===== src/rtl/uart_tx_arbiter.sv =====
// uart_tx_arbiter: round-robin sharing of one UART transmitter with completion-edge ack and optional watchdog
module uart_tx_arbiter #(
  parameter int NBIT_DATA_LEN = 8,
  parameter int N_REQ = 2,
  parameter int TIMEOUT = 0,
  parameter int NBIT_CNT = 16
) (
  input  logic                           clk,
  input  logic                           reset,
  input  logic [N_REQ-1:0]               req,
  input  logic [N_REQ*NBIT_DATA_LEN-1:0] req_data,
  output logic [N_REQ-1:0]               ack,
  output logic                           err,
  output logic                           busy,
  output logic [2:0]                     grant_id,
  output logic                           tx_start,
  output logic [NBIT_DATA_LEN-1:0]       data_out,
  input  logic                           tx_done_tick
);
  typedef enum logic [1:0] {IDLE, START, WAIT_DONE, ACK} state_t;
  localparam logic [NBIT_CNT-1:0] TO_LAST = NBIT_CNT'((TIMEOUT == 0) ? 0 : TIMEOUT - 1);
  localparam logic [N_REQ-1:0] ONE = N_REQ'(1);
  state_t state_q, state_d;
  logic [2:0] ptr_q, ptr_d, gid_q, gid_d, sel;
  logic [NBIT_DATA_LEN-1:0] data_q, data_d;
  logic [NBIT_CNT-1:0] cnt_q, cnt_d;
  logic tx_done_q, done_edge, timeout, found;
  assign done_edge = tx_done_tick & ~tx_done_q;
  assign timeout = (TIMEOUT != 0) && state_q == WAIT_DONE && !done_edge && cnt_q == TO_LAST;
  assign err = timeout;
  assign ack = (state_q == ACK || timeout) ? ONE << gid_q : '0;
  assign busy = state_q != IDLE;
  assign tx_start = state_q == START;
  assign grant_id = gid_q;
  assign data_out = data_q;
  always_comb begin
    sel = '0;
    found = 1'b0;
    for (int k = N_REQ; k >= 1; k--) begin
      if (req[(int'(ptr_q) + k) % N_REQ]) begin
        sel = 3'((int'(ptr_q) + k) % N_REQ);
        found = 1'b1;
      end
    end
  end
  always_comb begin
    state_d = state_q;
    ptr_d = ptr_q;
    gid_d = gid_q;
    data_d = data_q;
    cnt_d = cnt_q;
    case (state_q)
      IDLE: if (found) begin
        data_d = req_data[int'(sel)*NBIT_DATA_LEN +: NBIT_DATA_LEN];
        gid_d = sel;
        ptr_d = sel;
        state_d = START;
      end
      START: begin
        cnt_d = '0;
        state_d = WAIT_DONE;
      end
      WAIT_DONE: begin
        state_d = done_edge ? ACK : timeout ? IDLE : WAIT_DONE;
        cnt_d = (done_edge || timeout) ? cnt_q : cnt_q + NBIT_CNT'(1);
      end
      default: state_d = IDLE;
    endcase
  end
  always_ff @(posedge clk) begin
    if (reset) begin
      state_q <= IDLE;
      ptr_q <= 3'(N_REQ - 1);
      gid_q <= '0;
      data_q <= '0;
      cnt_q <= '0;
      tx_done_q <= 1'b0;
    end else begin
      state_q <= state_d;
      ptr_q <= ptr_d;
      gid_q <= gid_d;
      data_q <= data_d;
      cnt_q <= cnt_d;
      tx_done_q <= tx_done_tick;
    end
  end
endmodule


===== config.mk =====
export PLATFORM = asap7
export DESIGN_NAME = uart_tx_arbiter
export DESIGN_NICKNAME = d
export VERILOG_FILES = /design/src/rtl/uart_tx_arbiter.sv
export SDC_FILE = /design/constraint.sdc
export NUM_CORES = 1
export LEC_CHECK = 0
export BUFFER_PORTS_ARGS = -buffer_cell BUFx4_ASAP7_75t_R
export CELL_PAD_IN_SITES_DETAIL_PLACEMENT = 2
export CELL_PAD_IN_SITES_GLOBAL_PLACEMENT = 2
export CORE_MARGIN = 2.5
export CORE_UTILIZATION = 28
export CORNER = BC
export CTS_CLUSTER_DIAMETER = 30
export DETAILED_ROUTE_END_ITERATION = 6
export PLACE_DENSITY = 0.91
export SYNTH_ARGS = -nofsm -noshare
export SYNTH_HDL_FRONTEND = slang
export SYNTH_SLANG_ARGS = --single-unit
export TNS_END_PERCENT = 100

===== constraint.sdc =====
# times in ps, capacitances in fF
create_clock -name clk -period 215 [get_ports clk]
set_input_delay 21.5 -clock clk [delete_from_list [all_inputs] [get_ports clk]]
set_output_delay 21.5 -clock clk [all_outputs]
set_load 5 [all_outputs]

==> results by stage, run 1 <==
Layout:
- The fill cell total of the finished layout is 237.
- For this run, the post-layout net count is 140.
- Of the cells placed in the final design, the portion with a size suffix greater than 1 is 0.5424.
- Leaving out fill and tap cells, the most frequent cells in the layout are BUFx4, INVx1, DFFHQNx1, AND2x2.
- Leaving out fill and tap cells, the most frequent cell in the layout is BUFx4.
- The post-route non-filler standard cell count is 160.
- The area added between synthesis and finish is 46.49%.
- The number of inserted diodes is 0.

Critical path:
- The end of the worst register-to-register path is grant_id[0].
- The maximum fanout along the worst path is 19.
- Setup slack on the worst reg-to-reg path comes out at 48 ps.
- The startpoint class of the critical path is a flop.
- At the worst endpoint, the required time is 246 ps.
- The worst reg2reg path depth is 4.
- Following the worst setup path forward leads to its endpoint at grant_id[0].
- The type of element capturing the critical path is a flop.
- The critical path is of the reg2reg type.
- The worst path arrival time is 198 ps.
- In this run the critical register-to-register path is launched from state_q[0].
- The start point of the critical path is state_q[0].

Floorplan:
- The vertical die dimension is 10.90 um.
- For this configuration, the core starts out at a cell density of 0.2950.
- The floorplan step set the die width to 10.90 um.
- The cell row count is 21.
- The region available for standard cell placement spans 33.07 um2.
- The die covers 118.9 um2.
- Pin placement for this block handled 37 I/O pins.

Synth:
- After synthesis the cells add up to 9.754 um2.
- Of the total synthesized cell area, the portion taken by full adders, half adders and majority gates is 0.
- Of the total synthesized cell area, the portion taken by AND, OR, NAND and NOR gates is 0.2257.
- For this run, the number of Yosys warnings is 1.
- The netlist uses 18 different library cells.
- The synthesized area per cell is 0.1161 um2.
- The sequential fraction of the synthesis area is 0.3886.
- The synthesized design contains 13 register bits.
- The number of cells produced by synthesis is 84.
- Of the total synthesized cell area, the portion taken by XOR and XNOR cells is 0.
- After synthesis, the largest family of logic cells by area is compound AO/OA/AOI/OAI gates.
- The synthesized-area fraction occupied by ao, oa, aoi and oai cells was 0.2526.

Global routing:
- Entering global routing, the biggest net connects 20 pins.
- The first global-routing pass estimated 433 um of wire.
- The final global-route overflow total is 0.
- The global-route total usage across every layer is 0.02907.
- The via count of the first global-routing pass is 868.

Placed design:
- The number of buffer cells added on primary ports is 33.
- The congestion estimate from routability-driven global placement came to 0.4638.
- The HPWL after detailed placement is 242.9 um.
- Counting tap cells, the placed design contains a total of 155 instances.

Routing:
- Wires add up to 278 um.
- The detailed router put a total of 80 um of wire on M2.
- Detailed routing placed a total of 103 um of wire on M3.
- The total via count after detailed routing is 780.
- In this run, the number of DRC markers left after iteration 0 of detailed routing was 24.
- In the routed design, unresolved DRC markers number 0.
- Once detail routing completed, the nets flagged for antenna violations numbered 0.
- The final routed wire length divided by cell count is 1.738 um.
- The routed wire length on M4 is 65 um.
- The highest metal layer with signal wires is M5.
- The pre-antenna-repair detailed-routing pass consisted of 2 iterations.
- The ratio of routed vias to standard cells is 4.875.

Timing:
- Setup violations remaining at the end of the flow were counted as 0.
- For the final database, setup skew stands at 1.868 ps.
- The count of final max-slew check failures is 0.
- The hold violation total from the final report is 0.
- The minimum hold slack is 8.507 ps.
- The slew at the pin with the worst max-slew slack is 112.9 ps.
- Subtracting the final worst setup slack from the clock period gives 167.3 ps.
- Adding up every negative setup slack in the final design gives 0 ps.
- Setup repair after global routing left no endpoint under its margin.
- Based on the critical path, the design can be clocked at up to 5978 MHz.
- The relative slew slack is 0.6473.
- Dividing the final minimum period by the clock period gives 0.7781.

Clock network:
- The clock drives 13 sinks.
- The worst-case clock buffer depth is 2.
- The number of buffers added by the clock tree synthesis step is 3.
- The clock-pin slew of the registers on the worst-case setup and hold paths is 17 ps.
- In this run the number of H-tree levels came out at 1.
- The CTS tree is built.
- Once the clock tree was built, the resizer swapped 0 gates to a different size.
- The clock root buffer is BUFx2.
- The insertion delay to the later sink of the worst-skew pair is 31 ps.

Status:
- The run finished with clean final reports.

Power and ir drop:
- The static power due to leakage is 8.627 nW.
- The ratio of total power to cell area is 20520 nW/um2.
- Across the VDD grid, the largest voltage drop is 7442 uV.

Hold path:
- The classification of the worst-slack hold path is in2reg.

Job:
- The number of violations of the max-capacitance limit is 0.
[state kept, by name (all words and copies together) (netlist names)]
signal	cells
data_out	8
ptr_q	1
grant_id	1
tx_done_q	1
state_q	2
[power by group]
group	internal [W]	switching, W	leakage, nW
Sequential	0.000109	0.0000103	2.07
Clock	0.0000248	0.0000303	0.174
Combinational	0.0000631	0.0000560	6.39
Total	0.000197	0.0000966	8.63
[worst min path at each step]
stage                  to  cells after the start    startpoint
2_1_floorplan  state_q[0]                      1         reset
3_3_place_gp   state_q[0]                      2         reset
3_5_place_dp   state_q[0]                      2         reset
4_1_cts         tx_done_q                      2  tx_done_tick
5_1_grt         tx_done_q                      2  tx_done_tick
6_report        tx_done_q                      2  tx_done_tick
[cells in the mapped netlist]
library cell	number	area [um2]
AND2x2	12	1.050
AND2x4	1	0.1458
AND3x1	1	0.08748
AND4x2	1	0.1166
AO21x1	8	0.6998
AO221x2	1	0.1604
AO32x1	1	0.1166
AOI21x1	1	0.1166
BUFx2	5	0.3645
BUFx6f	1	0.1458
DFFHQNx1	13	3.791
INVx1	17	0.7436
NAND2x1	8	0.6998
OA211x2	8	0.9331
OA21x2	2	0.2041
OAI21x1	2	0.2333
OR3x2	1	0.1021
TIELOx1	1	0.04374
[per-stage QoR]
step	instance area (um2)	power [W]	worst slack [ps]	util
4_1_cts	14.29	0.0002962	46.41	0.4321
5_1_grt	14.29	0.0003043	42.26	0.4321
6_report	14.29	0.0002932	47.72	0.4321
3_3_place_gp	13.92	0.0002411	46.41	0.4211
3_5_place_dp	13.92	0.0002429	43.21	0.4211
2_1_floorplan	9.842	0.0002046	64.46	-
[metal layers]
layer	track usage	vias up
M1	-	331
M7	0	-
M6	0	0
M5	0.02030	0
M4	0.04219	23
M3	0.04345	54
M2	0.04243	372
[timing repair]
item | 4_1_cts | 5_1_grt
endpoints found under the setup margin | 0 | 0
hold endpoints to repair | 1 | 0
setup buffers | 0 | 0
hold buffers | 1 | 0
[area by class of cell]
class	instances	area [um2]	share of cell area
Timing Repair Buffer	34	3.441	0.2408
Sequential cell	13	3.791	0.2653
Inverter	17	0.7436	0.05204
Tap cell	42	1.225	0.08571
Clock buffer	4	0.2916	0.02041
Tie cell	3	0.1312	0.009184
Multi-Input combinational cell	47	4.666	0.3265
[critical path, stage by stage, from the launching register on]
cell,delay (ps)
DFFHQNx1,51
AND2x4,21
OAI21x1,42
AO32x1,39
AND2x2,14
[cells by family (layout without fill, tap and decap cells)]
logic type | after synthesis | in the layout
and+or+nand+nor | 24 | 24
AOI/OAI and AO/OA | 23 | 23
buffers and inverters | 23 | 55
DFF | 13 | 13
other | 1 | 3
Note: power is estimated with default switching activity, not from simulation.
==> run 2: changes to the inputs <==
--- a/config.mk
+++ b/config.mk
@@ -5,15 +5,16 @@
 export SDC_FILE = /design/constraint.sdc
 export NUM_CORES = 1
 export LEC_CHECK = 0
+export ABC_AREA = 1
 export BUFFER_PORTS_ARGS = -buffer_cell BUFx4_ASAP7_75t_R
 export CELL_PAD_IN_SITES_DETAIL_PLACEMENT = 2
 export CELL_PAD_IN_SITES_GLOBAL_PLACEMENT = 2
 export CORE_MARGIN = 2.5
-export CORE_UTILIZATION = 28
+export CORE_UTILIZATION = 29
 export CORNER = BC
 export CTS_CLUSTER_DIAMETER = 30
 export DETAILED_ROUTE_END_ITERATION = 6
-export PLACE_DENSITY = 0.91
+export PLACE_DENSITY = 0.88
 export SYNTH_ARGS = -nofsm -noshare
 export SYNTH_HDL_FRONTEND = slang
 export SYNTH_SLANG_ARGS = --single-unit
==> constraint.sdc (replaced) <==
# times in ps, capacitances in fF
create_clock -name clk -period 170 [get_ports clk]
set_input_delay 17 -clock clk [delete_from_list [all_inputs] [get_ports clk]]
set_output_delay 17 -clock clk [all_outputs]
set_load 5 [all_outputs]
==> run 2 against run 1 <==
- combinational power grew 53%
- wire length grew 15%
- worst hold slack lost 5.3 ps
- utilization shrank 1.0 points
- global-route usage grew 0.11 points
- synthesized cell count grew 35%
- clock skew shrank 0.17 ps
- via count grew 19%
- register-to-register slack lost 4 ps
- sequential power grew 25%
- critical path type is now reg2out
- largest power group is now combinational cells
- highest routed layer unchanged
==> results by stage, run 2 <==
Synth:
- In the post-synthesis netlist, the cell with the most instances is INVx1.
- By area the synthesized netlist is led by DFFHQNx1, AOI21x1, NAND2x1, INVx1, NOR2x1.
- The warning count from the yosys run is 1.
- The sequential fraction of the synthesis area is 0.2965.
- The most used flip-flop cell after synthesis is DFFHQNx1.
- After synthesis, the netlist uses 16 different library cells.
- The number of cells produced by synthesis is 113.
- The biggest area consumer among synthesized cells is DFFHQNx1.
- The area of the mapped netlist is 12.79 um2.
- In the synthesized netlist, the cells that appear most often are INVx1, NAND2x1, AOI21x1.
- Dividing the synthesized area by the synthesized cell count gives 0.1132 um2.
- The async set-reset flop share out of synthesis is 0.
- The flip-flop and latch count after synthesis is 13.
- The share of synthesized area in the top cell type comes to 0.2965.

Layout:
- Once layout is complete, the utilization of the core stands at 0.4220.
- The flip-flop count of the largest register after layout is 8.
- The number of inserted diodes is 0.
- The top cell types in the final layout, fill and taps aside, are BUFx4, INVx1, NAND2x1, AOI21x1, DFFHQNx1.
- The share of layout cells above drive strength 1 is 0.3108.
- The fill cell total of the finished layout is 290.
- Relative to the synthesized area, the layout overhead comes to 35.00%.
- Leaving out fill and tap cells, the most frequent cell in the layout is BUFx4.
- For this run, the post-layout net count is 170.

Timing:
- Setup repair after global routing left no endpoint under its margin.
- The relative slew slack is 0.7849.
- The minimum hold slack is 3.203 ps.
- Subtracting the final worst setup slack from the clock period gives 163.9 ps.
- The highest attainable clock frequency is 6101 MHz.
- The slew at the pin with the worst max-slew slack is 68.83 ps.
- The hold violation total from the final report came to 0.
- Setup violations remaining at the end of the flow were counted as 0.
- For the final routed database, the setup TNS stands at 0 ps.
- The count of final max-slew check failures is 0.
- Across the routed clock network, the largest skew measured is 1.700 ps.
- The final worst-path cycle share is 0.9642.

Routing:
- In the routed design, unresolved DRC markers number 0.
- The count of TritonRoute iterations in the first routing pass is 2.
- The ratio of routed vias to standard cells is 4.778.
- After detailed routing, the average wire length per cell comes to 1.644 um.
- The first routing iteration left 25 violations.
- The sum of routed wire segments on M2 is 94 um.
- Across all layers, the routed design uses 927 vias.
- Summed over all layers, the routed wires come to 319 um.
- Summed over all nets, wire length on M3 after detailed routing comes to 159 um.
- The routed wire length on M4 is 33 um.
- Once detail routing completed, the nets flagged for antenna violations numbered 0.

Clock network:
- The longest clock path from root to sink contains 2 buffers.
- The H-tree depth reported by CTS is 1.
- TritonCTS built the clock tree.
- The later pin in the worst-skew pair is clocked with a latency of 31 ps.
- The number of sinks on the clock net is 13.
- Buffers inserted during clock tree synthesis total 3.
- The clock-pin slew of the registers on the worst-case setup and hold paths is 18 ps.
- The clock root buffer is BUFx2.

Hold path:
- The classification of the worst-slack hold path is in2reg.
- The cell count of the worst hold path is 3.

Global routing:
- For this run the aggregate overflow at the end of global routing stands at 0.
- The global-route total usage across every layer is 0.03016.
- The maximum number of pins on one net before global-route repair is 12.
- The first global-routing pass estimated 510 um of wire.
- The via count of the first global-routing pass is 1070.

Power and ir drop:
- The combinational group share of total power is 0.454.
- Dividing total power by cell area gives a power density of 23190 nW/um2.
- The share of total power dissipated in the clock network is 0.173.
- The share of total power in sequential cells is 0.373.
- The power spent charging and discharging nets is 0.0001564 W.
- Of the total power, the share spent switching nets is 0.3907.
- The maximum vdd ir drop is 5065 uV.
- The static power due to leakage is 9.585 nW.
- The internal power is 0.0002439 W.

Placed design:
- The global placement routability congestion is 0.4609.
- The number of buffer cells added on primary ports is 33.
- The HPWL after detailed placement is 288.7 um.

Critical path:
- The worst setup path is launched from a flop.
- In this run the critical register-to-register path is captured at data_out[5].
- The worst path arrival time is 147 ps.
- The type of element capturing the critical path is an output port.
- The critical register-to-register path startpoint is state_q[0].
- Following the worst setup path forward leads to its endpoint at busy.
- The start point of the critical path is state_q[1].
- The critical path class is reg2out.
- In this run the worst path has a maximum fanout of 11.
- The data required time of the worst path is 153 ps.
- The worst reg2reg path depth is 5.
- The worst register-to-register path has a setup slack of 44 ps.

Floorplan:
- The starting utilization of the core area is 0.3126.
- The horizontal die dimension is 11.64 um.
- Pin placement for this block handled 37 I/O pins.
- After floorplanning, the core was divided into 23 placement rows.
- The vertical die dimension is 11.64 um.
- The die covers 135.5 um2.
- The area of the core region is 40.91 um2.

Status:
- The flow ran to the end, and the final reports show no timing, DRC or antenna violations.

Job:
- The number of violations of the max-capacitance limit is 0.
[run 2: cell types whose count changed in the layout (fill, tap and decap cells not counted), sizes merged, moves of 2 or more]
cell / change
BUF: +3
NOR2: +13
INV: +7
OA21: -2
OA211: -8
AOI21: +18
OAI21: +6
AO21: -8
NAND2: +15
AND2: -12
[run 2: how the worst min path moves through the flow]
stage                      start         end  slack (ps)
floorplan           tx_done_tick   tx_done_q          19
global placement           reset  state_q[0]          33
detailed placement         reset  state_q[0]          33
CTS                 tx_done_tick   tx_done_q           3
global route        tx_done_tick   tx_done_q           3
finish              tx_done_tick   tx_done_q           3
[run 2: final cells by class]
class | instances | area [um2] | share of cell area
inverters | 24 | 1.050 | 0.06081
flip-flops and latches | 13 | 3.791 | 0.2196
well taps | 46 | 1.341 | 0.07770
tie cells | 3 | 0.1312 | 0.007601
clock buffers | 4 | 0.2916 | 0.01689
repair buffers | 37 | 3.732 | 0.2162
multi-input cells | 67 | 6.926 | 0.4012
[run 2: per-layer routing]
layer  up-vias  global-route usage  part of all wire
M2         459             0.04580              0.29
M1         402                   -                 -
M4          25             0.01558              0.10
M6           0                   0                 0
M3          41             0.06415              0.50
M5           0             0.02220              0.10
M7           -                   0                 0
[run 2: timing repair]
action,4_1_cts,5_1_grt
setup buffers,0,1
resized for setup,0,1
hold endpoints to repair,3,0
hold buffers,1,0
setup endpoints to repair,0,1
[run 2: logic make-up (layout without fill, tap and decap cells)]
logic type,after synthesis,after routing,share of synthesized area
flip-flops,13,13,0.2965
buffers and inverters,32,65,0.1585
other,1,3,0.003421
AND/OR/NAND/NOR,40,40,0.2953
AO/OA/AOI/OAI,27,27,0.2463
[run 2: through the flow]
| step | setup WS (ps) | power [W] | std cells | instance area [um2] |
|---|---|---|---|---|
| final | 6.086 | 0.0004004 | 194 | 17.26 |
| after global routing | 0.4719 | 0.0004166 | 194 | 17.26 |
| after CTS | 1.408 | 0.0004032 | 193 | 17.15 |
| after detailed placement | 32.44 | 0.0003360 | 188 | 16.78 |
| after global placement | 34.66 | 0.0003328 | 188 | 16.78 |
| after floorplan | 30.29 | 0.0002919 | 115 | 12.87 |
[run 2: worst max-delay path, stage by stage, from the launching register on]
cell	delay [ps]
DFFHQNx1	45
NAND2x1	19
BUFx4f	24
BUFx4	26
[run 2: power by group through the flow]
stage,combinational (W),clock [W],sequential [W]
detailed placement,0.000182,0,0.000154
CTS,0.000183,0.0000705,0.000150
floorplan,0.000140,0,0.000152
global route,0.000191,0.0000749,0.000150
finish,0.000182,0.0000694,0.000149
global placement,0.000179,0,0.000153
